## config.mk

```make
export PLATFORM = asap7
export DESIGN_NAME = synch_mod_counter
export DESIGN_NICKNAME = d
export VERILOG_FILES = /design/src/rtl/synch_mod_counter.sv
export SDC_FILE = /design/constraint.sdc
export NUM_CORES = 1
export LEC_CHECK = 0
export BUFFER_PORTS_ARGS = -buffer_cell BUFx2_ASAP7_75t_R
export CORE_AREA = 3 3 7.1 7.3
export CORNER = BC
export CTS_CLUSTER_DIAMETER = 25
export DETAILED_ROUTE_END_ITERATION = 16
export DIE_AREA = 0 0 10.1 10.3
export GPL_TIMING_DRIVEN = 0
export PLACE_DENSITY = 0.58
export SLEW_MARGIN = 20
export SYNTH_ARGS = -nofsm -noshare
export SYNTH_HDL_FRONTEND = slang
export SYNTH_SLANG_ARGS = --single-unit
```

## constraint.sdc

```tcl
# times in ps, capacitances in fF
create_clock -name clk -period 270 [get_ports clk]
set_clock_uncertainty 20 [all_clocks]
set_input_delay 13.5 -clock clk [delete_from_list [all_inputs] [get_ports clk]]
set_output_delay 13.5 -clock clk [all_outputs]
set_load 0.5 [all_outputs]
```

## src/rtl/synch_mod_counter.sv

```systemverilog
// Parametrised synchronous modulo-N up/down counter with load, terminal-count and wrap flags.
// Build option: define COUNT_SATURATE_EN to saturate at the range ends instead of wrapping.
module synch_mod_counter #(
    parameter int     WIDTH   = 4,
    parameter longint MODULUS = 16,
    parameter longint RST_VAL = 0
) (
    input  logic             clk,
    input  logic             rst,
    input  logic             en,
    input  logic             dir,
    input  logic             load,
    input  logic [WIDTH-1:0] loadVal,
    output logic [WIDTH-1:0] outBus,
    output logic             tc,
    output logic             wrap
);

    // Illegal parameter combinations stop elaboration.
    if (WIDTH < 1 || WIDTH > 32) begin : g_bad_width
        $error("synch_mod_counter: WIDTH must be in 1..32");
    end
    if (MODULUS < 2 || MODULUS > (longint'(1) << WIDTH)) begin : g_bad_modulus
        $error("synch_mod_counter: MODULUS must be in 2..2**WIDTH");
    end
    if (RST_VAL < 0 || RST_VAL >= MODULUS) begin : g_bad_rst_val
        $error("synch_mod_counter: RST_VAL must be below MODULUS");
    end

    // One extra bit so MODULUS == 2**WIDTH is representable.
    localparam logic [WIDTH:0]   MOD_W  = MODULUS[WIDTH:0];
    localparam logic [WIDTH:0]   LAST_W = MOD_W - (WIDTH+1)'(1);
    localparam logic [WIDTH-1:0] LAST   = LAST_W[WIDTH-1:0];
    localparam logic [WIDTH-1:0] RST_W  = RST_VAL[WIDTH-1:0];
    localparam logic [WIDTH-1:0] ZERO   = '0;

    logic [WIDTH-1:0] count_q, count_d;
    logic             wrap_q,  wrap_d;
    logic             atTop, atBottom;

    assign atTop    = (count_q == LAST);
    assign atBottom = (count_q == ZERO);

    always_comb begin
        count_d = count_q;
        wrap_d  = 1'b0;
        if (load) begin
            count_d = ({1'b0, loadVal} < MOD_W) ? loadVal : LAST;
        end else if (en) begin
            if (dir) begin
                if (atTop) begin
`ifdef COUNT_SATURATE_EN
                    count_d = LAST;
`else
                    count_d = ZERO;
                    wrap_d  = 1'b1;
`endif
                end else begin
                    count_d = count_q + WIDTH'(1);
                end
            end else begin
                if (atBottom) begin
`ifdef COUNT_SATURATE_EN
                    count_d = ZERO;
`else
                    count_d = LAST;
                    wrap_d  = 1'b1;
`endif
                end else begin
                    count_d = count_q - WIDTH'(1);
                end
            end
        end
    end

    always_ff @(posedge clk) begin
        if (rst) begin
            count_q <= RST_W;
            wrap_q  <= 1'b0;
        end else begin
            count_q <= count_d;
            wrap_q  <= wrap_d;
        end
    end

    assign outBus = count_q;
    assign wrap   = wrap_q;
    assign tc     = en & (dir ? atTop : atBottom);

endmodule

```

==> summary.log, run 1 <==
[status] outcome finished, final reports clean
[min_path] type of the tightest min-delay check in -> reg
[synthesis] proportion of netlist area held by the largest area contributor 26.4%
[die] Initial Utilization 33.7%
[synthesis] net count after synthesis 57
[synthesis] Avg Inst Size Synth 0.115 um2
[synthesis] Synth top cells by count 6 x INVx1, 5 x DFFHQNx1, 5 x OR3x1, 4 x AND2x2, 3 x INVx2
[sta] Final setup viols 0
[synthesis] dominant cells by area after synthesis DFFHQNx1 26%, OR3x1 7.9%, AND2x2 6.3%
[synthesis] Synth area leader DFFHQNx1
[place] placer congestion estimate 0.458
[power] P per Cell Area 11,800 nW/um2
[place] placed wire-length estimate 119 um
[sta] number of endpoints with negative hold slack in the final report 0
[clock_tree] clock latency on the worst-skew pair 27 ps
[final_layout] final net count 78
[route] 1st-pass router iterations 2
[clock_tree] clock tree from TritonCTS done
[setup_path] critical path startpoint category register
[die] Die Y 10.3 um
[die] Core Region 16.4 um2
[sta] maximum clock rate 5410 MHz
[flow_run] max_cap viols 0
[clock_tree] clock-pin transition on the worst setup and hold timing paths 10 ps
[final_layout] Util after Layout 47.9%
[route] antenna viol nets, final 0
[clock_tree] htree depth 1
[synthesis] summed instance area of the synthesized netlist 5.53 um2
[clock_tree] number of resized instances in the post-cts repair step 0
[sta] worst slew pin tran 47.1 ps
[place] number of buffer cells added on primary ports 13
[global_routing] maximum number of pins on one net before global-route repair 10
[die] die footprint 104 um2
[sta] period utilisation layout 68.5%
[die] number of ports placed on the die boundary 15
[setup_path] type of element capturing the critical path output port
[synthesis] synthesis warning total 1
[global_routing] total track usage 1.70%
[clock_tree] clock root buffer BUFx2
[synthesis] top_reg_cell synth DFFHQNx1
[synthesis] distinct cell type count of the synthesized netlist 25
[synthesis] Seq/Total Area, Yosys 26.4%
[final_layout] area added between synthesis and finish 42.2%
[sta] post-layout min period 185 ps
[route] wire length on M3 49 um
[synthesis] Syn Inst Count 48
[setup_path] critical path fanouts, max 6
[power] total leakage power 4.70 nW
[global_routing] global-route wire length before repair 214 um
[route] M2 layer wirelength in the final routing 50 um
[global_routing] remaining global-route overflow 0
[final_layout] register area 1.46 um2
[setup_path] Critical Path Source outBus[1]
[setup_path] Arrival @ worst endpoint 151 ps
[route] WL M4 13 um
[route] post-detailed-route wirelength per cell 1.40 um
[final_layout] antenna diode count 0
[die] row count 15
[synthesis] fraction of registers with async set or reset after synthesis 0%
[power] Max rail drop VDD 0.00270 V
[clock_tree] TritonCTS Buffers 3
[synthesis] synthesized flop and latch total 5
[sta] worst hold slack across all endpoints 2.01 ps
[route] via count 471
[sta] Total Neg Setup Slack 0 ps
[sta] max-slew violations 0
[min_path] start point of the worst min-delay path rst
[route] drt via density 4.81
[final_layout] share of cells above drive strength 1 54.4%
[route] Detailed Route WL 137 um
[sta] setup repair after global routing missed its margin false
[die] floorplan die width 10.1 um
[sta] worst-case headroom to the max-slew limit 85.3%
[clock_tree] deepest clock path buffer count 2
[final_layout] filler cell count 112
[clock_tree] sink count of the clock tree 5
[setup_path] critical path class reg -> out
[final_layout] Multi-input gate area 3.31 um2
[route] DRC 0
[route] Detailed Route Iter0 Violations 6
[route] top metal layer carrying routed signals M5
[synthesis] most common cell in the synthesized netlist INVx1
[clock_tree] Post-CTS Setup Bufs 0
[setup_path] CP required 237 ps
[global_routing] number of global-route vias before repair 475
[setup_path] beginning of the worst register-to-register path outBus[1]
worst max-delay path, stage by stage (launching register included):
cell and delay (ps):
DFFHQNx1 53, INVx2 11, AND5x1 30, OA21x2 17, BUFx2 13
timing repair:
action	CTS	global route
setup endpoints to repair	0	0
endpoints found under the hold margin	3	0
hold buffers	3	0
routing by layer:
layer / GRT usage [%] / vias up
M1: - / 201
M2: 3.18 / 235
M3: 2.35 / 23
M4: 1.30 / 12
M5: 1.79 / 0
M6: 0 / 0
M7: 0 / -
metrics by stage:
| step | cells | setup slack (ps) | area (um2) | power, W |
|---|---|---|---|---|
| global placement | 91 | 106 | 7.35 | 0.0000613 |
| finish | 98 | 85.1 | 7.86 | 0.0000930 |
| CTS | 98 | 84.5 | 7.86 | 0.0000933 |
| global route | 98 | 80.2 | 7.86 | 0.0000963 |
| floorplan | 48 | 108 | 5.53 | 0.0000534 |
| detailed placement | 91 | 105 | 7.35 | 0.0000612 |
report_power, final:
group | internal, W | switching, W
Combinational | 0.0000158 | 0.0000116
Sequential | 0.0000308 | 0.00000280
Clock | 0.0000194 | 0.0000126
Total | 0.0000660 | 0.0000270
cell families after synthesis:
kind of cell | after synthesis | share of synthesized area (%)
AND/OR/NAND/NOR | 20 | 33.8
buffers and inverters | 12 | 13.7
AO/OA/AOI/OAI | 8 | 17.2
flip-flops | 5 | 26.4
XOR/XNOR | 3 | 8.97
cells in the final DEF (no fill, tap or decap):
cell and count:
OA21x2 1, OA211x2 1, AND3x2 1, XNOR2x1 1
OR4x1 2, AND2x2 4, AOI211x1 1, AO221x1 1
AND5x1 2, INVx1 6, XOR2x2 1, INVx2 3
AND4x1 1, INVx5 1, BUFx6f 1, BUFx2 21
NOR2x1 2, OR3x1 5, AO32x1 1, XNOR2x2 1
AO21x1 2, DFFHQNx1 5, AOI21x1 1, OR2x2 2
NAND2x1 1
final cells by class:
cell class	instances	share of cell area [%]
Timing Repair Buffer	16	14.8
Multi-Input combinational cell	31	42.1
Clock buffer	4	3.71
Inverter	10	6.86
Sequential cell	5	18.6
Tap cell	30	11.1
Buffer	2	2.78
state kept, by name, summed over array words and instances (netlist names):
register and cells:
outBus 4, wrap 1
worst paths after layout:
kind / depth (start not counted) / slack (ps) / to
hold / removal: 4 / 2 / outBus[2]
setup / recovery: 4 / 85 / tc
hold reg to reg: 3 / 46 / outBus[2]
setup reg to reg: 5 / 98 / wrap
Power figures use the tool's default switching activity.
==> inputs of run 2 (changes only) <==
==> constraint.sdc (replaced) <==
# times in ps, capacitances in fF
create_clock -name clk -period 185 [get_ports clk]
set_clock_uncertainty 20 [all_clocks]
set_input_delay 9.25 -clock clk [delete_from_list [all_inputs] [get_ports clk]]
set_output_delay 9.25 -clock clk [all_outputs]
set_load 0.5 [all_outputs]
==> run 2 against run 1 <==
First-iteration DRC count decreased by 33%. Largest cell class unchanged. Via count increased by 4.2%. Sequential power increased by 47%.
==> summary.log, run 2 (same netlist as run 1, synthesis figures left out) <==
[clock_tree] clock latency on the worst-skew pair 27 ps [about the same]
[route] WL M4 14 um [+7.7%]
[setup_path] beginning of the worst register-to-register path outBus[1]
[sta] worst slew pin tran 32.9 ps [-14.2 ps]
[die] Die Y 10.3 um [unchanged]
[route] post-detailed-route wirelength per cell 1.37 um [-2.1%]
[global_routing] global-route wire length before repair 223 um [+4.2%]
[sta] worst-case setup margin in the final layout 6.20 ps [-78.9 ps]
[sta] Final setup viols 0 [unchanged]
[setup_path] type of element capturing the critical path output port
[final_layout] Cell Count, Final, Fillers Out 103 [+5.1%]
[route] Detailed Route Iter0 Violations 4 [-2]
[sta] maximum clock rate 5590 MHz
[final_layout] max reg flops 4 [unchanged]
[clock_tree] clock tree from TritonCTS done
[place] setup slack after placement 19.9 ps [-85.0 ps]
[setup_path] cell count of the worst reg-to-reg path 5 [unchanged]
[clock_tree] sink count of the clock tree 5 [unchanged]
[place] Placed Cells 91 [unchanged]
[final_layout] most frequent cells in the layout 26 x BUFx2, 6 x INVx1, 5 x OR3x1
[power] Logic pwr share 30.8% [+1.3 points]
[power] Internal Dissipation 0.0000986 W [+49%]
[die] floorplan die width 10.1 um [unchanged]
[final_layout] antenna diode count 0 [unchanged]
[min_path] start point of the worst min-delay path en
[sta] period utilisation layout 96.7%
[clock_tree] deepest clock path buffer count 2 [unchanged]
[final_layout] Multi-input gate area 3.31 um2 [unchanged]
[global_routing] total track usage 1.74% [+0.046 points]
[final_layout] Util after Layout 50.2% [+2.3 points]
[route] top metal layer carrying routed signals M5
[global_routing] number of global-route vias before repair 506 [+6.5%]
[flow_run] max_cap viols 0 [unchanged]
[global_routing] maximum number of pins on one net before global-route repair 10 [unchanged]
[status] outcome finished, final reports clean
[final_layout] filler cell count 118 [+5.4%]
[setup_path] critical path class reg -> out
[setup_path] critical path fanouts, max 6 [unchanged]
[route] antenna viol nets, final 0 [unchanged]
[min_path] hold path depth 4 [unchanged]
[place] placed wire-length estimate 119 um [unchanged]
[setup_path] r2r setup slk 15 ps [-83 ps]
[die] Initial Utilization 33.7% [unchanged]
[global_routing] remaining global-route overflow 0 [unchanged]
[clock_tree] TritonCTS Buffers 3 [unchanged]
[sta] worst-case headroom to the max-slew limit 89.7% [+4.4 points]
[sta] worst hold slack across all endpoints 5.81 ps [+3.80 ps]
[power] clock power share 33.9% [-0.5 points]
[sta] post-layout min period 179 ps
[route] drt via density 4.77 [-0.81%]
[sta] number of endpoints with negative hold slack in the final report 0 [unchanged]
[final_layout] share of cells above drive strength 1 58.9% [+4.5 points]
[final_layout] most common library cell in the layout ignoring fill and taps BUFx2
[sta] max-slew violations 0 [unchanged]
[place] number of buffer cells added on primary ports 13 [unchanged]
[power] switching power summed over all nets 0.0000404 W [+50%]
[min_path] type of the tightest min-delay check in -> reg
[power] switching share of power 29.1% [+0.061 points]
[min_path] Hold Crit Endpoint wrap
[setup_path] critical path startpoint category register
[die] Core Region 16.4 um2 [unchanged]
[sta] Total Neg Setup Slack 0 ps [unchanged]
[sta] setup repair after global routing missed its margin false
[route] 1st-pass router iterations 2 [unchanged]
[place] placer congestion estimate 0.458 [unchanged]
[route] Detailed Route WL 141 um [+2.9%]
[route] DRC 0 [unchanged]
[route] M2 layer wirelength in the final routing 49 um [-2.0%]
[setup_path] worst r2r dst wrap
[die] die footprint 104 um2 [unchanged]
[setup_path] CP required 156 ps [-81 ps]
[die] row count 15 [unchanged]
[power] Max rail drop VDD 0.00400 V [+48%]
[final_layout] area added between synthesis and finish 49.1%
[setup_path] Arrival @ worst endpoint 150 ps [-2 ps]
[power] P per Cell Area 16,900 nW/um2 [+43%]
[clock_tree] clock-pin transition on the worst setup and hold timing paths 10 ps [about the same]
[power] part of the power in registers 35.4% [-0.7 points]
[clock_tree] htree depth 1 [unchanged]
[clock_tree] Post-CTS Setup Bufs 0 [unchanged]
[route] via count 491 [+4.2%]
[die] number of ports placed on the die boundary 15 [unchanged]
[route] wire length on M3 56 um [+14%]
[power] total leakage power 4.96 nW [+5.7%]
[final_layout] register area 1.47 um2 [+1.0%]
[clock_tree] clock root buffer BUFx2
[final_layout] final net count 83 [+6.4%]
## run 2: how the worst max path moves through the flow
stage | from | slack, ps | end | depth (start not counted)
2_1_floorplan | outBus[0] | 23 | outBus[1] | 5
3_3_place_gp | outBus[0] | 21 | outBus[1] | 5
3_5_place_dp | outBus[0] | 20 | outBus[1] | 5
4_1_cts | outBus[1] | 4 | tc | 4
5_1_grt | outBus[1] | 2 | tc | 4
6_report | outBus[1] | 6 | tc | 4
## run 2: worst max-delay path, stage by stage, from the launching register on
cell and delay [ps]:
DFFHQNx2 53, INVx2 9, AND5x1 30, OA21x2 17, BUFx2 13
## run 2: timing repair
action,in CTS,in global routing
gates resized for setup,0,1
endpoints found under the hold margin,5,0
setup endpoints to repair,0,1
hold buffers,8,0
## run 2: layout make-up
type / instances / area share (%)
Timing Repair Buffer: 21 / 18.6
Clock buffer: 4 / 3.54
Multi-Input combinational cell: 31 / 40.2
Tap cell: 30 / 10.6
Sequential cell: 5 / 17.9
Inverter: 10 / 6.55
Buffer: 2 / 2.65
## run 2: power by group through the flow
stage	registers [W]	clock network [W]	logic (W)
2_1_floorplan	0.0000495	0	0.0000284
3_3_place_gp	0.0000500	0	0.0000394
3_5_place_dp	0.0000500	0	0.0000393
4_1_cts	0.0000490	0.0000466	0.0000432
5_1_grt	0.0000494	0.0000494	0.0000449
6_report	0.0000492	0.0000471	0.0000428
## run 2: stage by stage
step           area, um2  power [W]
2_1_floorplan       5.53  0.0000779
3_3_place_gp        7.35  0.0000894
3_5_place_dp        7.35  0.0000893
4_1_cts             8.22   0.000139
5_1_grt             8.24   0.000144
6_report            8.24   0.000139
## run 2: metal layers
metal  track usage (%)  vias to the layer above
M1                   -                      211
M2                3.25                      245
M3                2.64                       23
M4                1.34                       12
M5                1.56                        0
M6                   0                        0
M7                   0                        -
==> inputs of run 3 (changes only) <==
--- a/config.mk
+++ b/config.mk
@@ -6,13 +6,16 @@
 export NUM_CORES = 1
 export LEC_CHECK = 0
 export BUFFER_PORTS_ARGS = -buffer_cell BUFx2_ASAP7_75t_R
-export CORE_AREA = 3 3 7.1 7.3
+export CELL_PAD_IN_SITES_DETAIL_PLACEMENT = 1
+export CELL_PAD_IN_SITES_GLOBAL_PLACEMENT = 2
+export CORE_MARGIN = 3
+export CORE_UTILIZATION = 28
 export CORNER = BC
 export CTS_CLUSTER_DIAMETER = 25
 export DETAILED_ROUTE_END_ITERATION = 16
-export DIE_AREA = 0 0 10.1 10.3
 export GPL_TIMING_DRIVEN = 0
-export PLACE_DENSITY = 0.58
+export PLACE_DENSITY = 0.76
+export SKIP_LAST_GASP = 1
 export SLEW_MARGIN = 20
 export SYNTH_ARGS = -nofsm -noshare
 export SYNTH_HDL_FRONTEND = slang
==> run 3 against run 2 <==
First-iteration DRC count shrank 100%. Maximum frequency down 0.71%. Wire length increased by 9.9%. Total power grew 1.0%. Sequential power is essentially flat. Critical path depth is the same. Critical endpoint unchanged. Largest cell class unchanged. Largest power group unchanged. Highest routed layer unchanged.
==> summary.log, run 3 (same netlist as run 1, synthesis figures left out) <==
[sta] max-slew violations 0 [unchanged]
[flow_run] max_cap viols 0 [unchanged]
[sta] Total Neg Setup Slack 0 ps [unchanged]
[power] Internal Dissipation 0.0000992 W [+0.61%]
[power] Max rail drop VDD 0.00294 V [-26%]
[final_layout] max reg flops 4 [unchanged]
[final_layout] Cell Count, Final, Fillers Out 104 [+0.97%]
[die] Core Region 17.7 um2 [+8.0%]
[die] number of ports placed on the die boundary 15 [unchanged]
[power] switching share of power 29.4% [+0.30 points]
[setup_path] Slowest Stage Delay on Critical Path 53 ps [about the same]
[power] total leakage power 5.01 nW [+0.91%]
[clock_tree] deepest clock path buffer count 2 [unchanged]
[sta] post-layout min period 180 ps [+1.28 ps]
[route] M2 layer wirelength in the final routing 66 um [+35%]
[power] Logic pwr share 31.1% [+0.3 points]
[sta] Final setup viols 0 [unchanged]
[final_layout] area added between synthesis and finish 50.4%
[min_path] type of the tightest min-delay check in -> reg
[die] die footprint 109 um2 [+4.8%]
[setup_path] critical path startpoint category register
[sta] worst hold slack across all endpoints 1.93 ps [-3.88 ps]
[place] placer congestion estimate 0.476 [+3.9%]
[clock_tree] htree depth 1 [unchanged]
[place] placed wire-length estimate 125 um [+5.6%]
[power] part of the power in registers 35.0% [-0.4 points]
[place] number of buffer cells added on primary ports 13 [unchanged]
[clock_tree] clock root buffer BUFx2
[final_layout] antenna diode count 0 [unchanged]
[global_routing] maximum number of pins on one net before global-route repair 10 [unchanged]
[final_layout] most frequent cells in the layout 27 x BUFx2, 6 x INVx1, 5 x OR3x1
[route] via count 528 [+7.5%]
[route] 1st-pass router iterations 1 [-1]
[die] Initial Utilization 31.2% [-2.5 points]
[route] DRC 0 [unchanged]
[route] Detailed Route Iter0 Violations 0 [-4]
[clock_tree] clock tree from TritonCTS done
[global_routing] number of global-route vias before repair 497 [-1.8%]
[final_layout] final net count 84 [+1.2%]
[route] WL M4 17 um [+21%]
[setup_path] critical path fanouts, max 6 [unchanged]
[final_layout] most common library cell in the layout ignoring fill and taps BUFx2
[route] wire length on M3 52 um [-7.1%]
[route] post-detailed-route wirelength per cell 1.49 um [+8.9%]
[clock_tree] clock latency on the worst-skew pair 27 ps [about the same]
[power] switching power summed over all nets 0.0000413 W [+2.1%]
[clock_tree] sink count of the clock tree 5 [unchanged]
[sta] number of endpoints with negative hold slack in the final report 0 [unchanged]
[power] Design Power 0.000140 W [+1.0%]
[sta] period utilisation layout 97.3% [+0.69 points]
[setup_path] CP required 156 ps [about the same]
[final_layout] share of cells above drive strength 1 59.5% [+0.56 points]
[setup_path] cell-by-cell listing of the critical path INVx2 -> AND5x1 -> OA21x2 -> BUFx2
[sta] setup repair after global routing missed its margin false
[route] top metal layer carrying routed signals M5
[power] P per Cell Area 16,900 nW/um2 [+0.15%]
[sta] worst slew pin tran 32.5 ps [-0.422 ps]
[global_routing] remaining global-route overflow 0 [unchanged]
[power] clock power share 33.8% [about the same]
[route] Detailed Route WL 155 um [+9.9%]
[route] antenna viol nets, final 0 [unchanged]
[setup_path] type of element capturing the critical path output port
[die] floorplan die width 10.4 um [+3.4%]
[place] Placed Cells 91 [unchanged]
[global_routing] total track usage 1.80% [+0.057 points]
[global_routing] global-route wire length before repair 237 um [+6.3%]
[clock_tree] clock-pin transition on the worst setup and hold timing paths 10 ps [about the same]
[sta] worst-case headroom to the max-slew limit 89.8% [+0.13 points]
[setup_path] slowest stage cell on the critical path DFFHQNx2
[die] Die Y 10.4 um [+1.4%]
[clock_tree] TritonCTS Buffers 3 [unchanged]
[sta] maximum clock rate 5550 MHz [-0.71%]
[die] row count 15 [unchanged]
[status] outcome finished, final reports clean
[setup_path] Arrival @ worst endpoint 151 ps [about the same]
[route] drt via density 5.08 [+6.5%]
[setup_path] critical path class reg -> out
-- run 3: changes by cell type in the layout (fill, tap and decap cells not counted), sizes merged --
| cell | previous run | this run |
|---|---|---|
| BUF | 27 | 28 |
-- run 3: worst paths after layout --
check                               start         to  slack, ps  cells past startpoint
worst max-delay path            outBus[1]         tc          5                      4
worst min-delay path                  rst  outBus[3]          2                      4
worst max register to register  outBus[1]       wrap         14                      5
worst min register to register  outBus[2]  outBus[3]         54                      3
-- run 3: stage by stage --
step	instance area [um2]	worst slack, ps	util [%]
2_1_floorplan	5.53	22.9	-
3_3_place_gp	7.35	20.0	41.5
3_5_place_dp	7.35	19.7	41.5
4_1_cts	8.30	2.05	46.8
5_1_grt	8.31	1.40	46.9
6_report	8.31	4.91	46.9
-- run 3: critical path: cells and delay by family, from the launching register on --
family / cells / cell delay (ps)
flops: 1 / 53
simple gates: 1 / 30
buf+inv: 2 / 22
compound gates: 1 / 18
-- run 3: cell type report --
class,count,area [um2]
multi-input combinational,31,3.31
timing repair buffer,22,1.60
sequential,5,1.47
buffer,2,0.219
clock buffer,4,0.292
inverter,10,0.539
tap,30,0.875
fill,146,9.40
-- run 3: power groups by stage --
stage               sequential, W  clock (W)  combinational (W)
detailed placement      0.0000500          0          0.0000397
floorplan               0.0000495          0          0.0000284
finish                  0.0000492  0.0000475          0.0000437
global placement        0.0000500          0          0.0000397
global route            0.0000494  0.0000498          0.0000462
CTS                     0.0000490  0.0000480          0.0000443
-- run 3: timing repair --
item / 4_1_cts / 5_1_grt
hold endpoints to repair: 5 / 0
setup buffers: 0 / 0
setup endpoints to repair: 0 / 1
hold buffers: 9 / 0
gates resized for setup: 0 / 1
-- run 3: routing by layer --
layer | global-route usage [%] | vias to the layer above
M3 | 2.48 | 27
M1 | - | 213
M2 | 3.68 | 275
M5 | 2.08 | 0
M6 | 0 | 0
M7 | 0 | -
M4 | 0.835 | 13
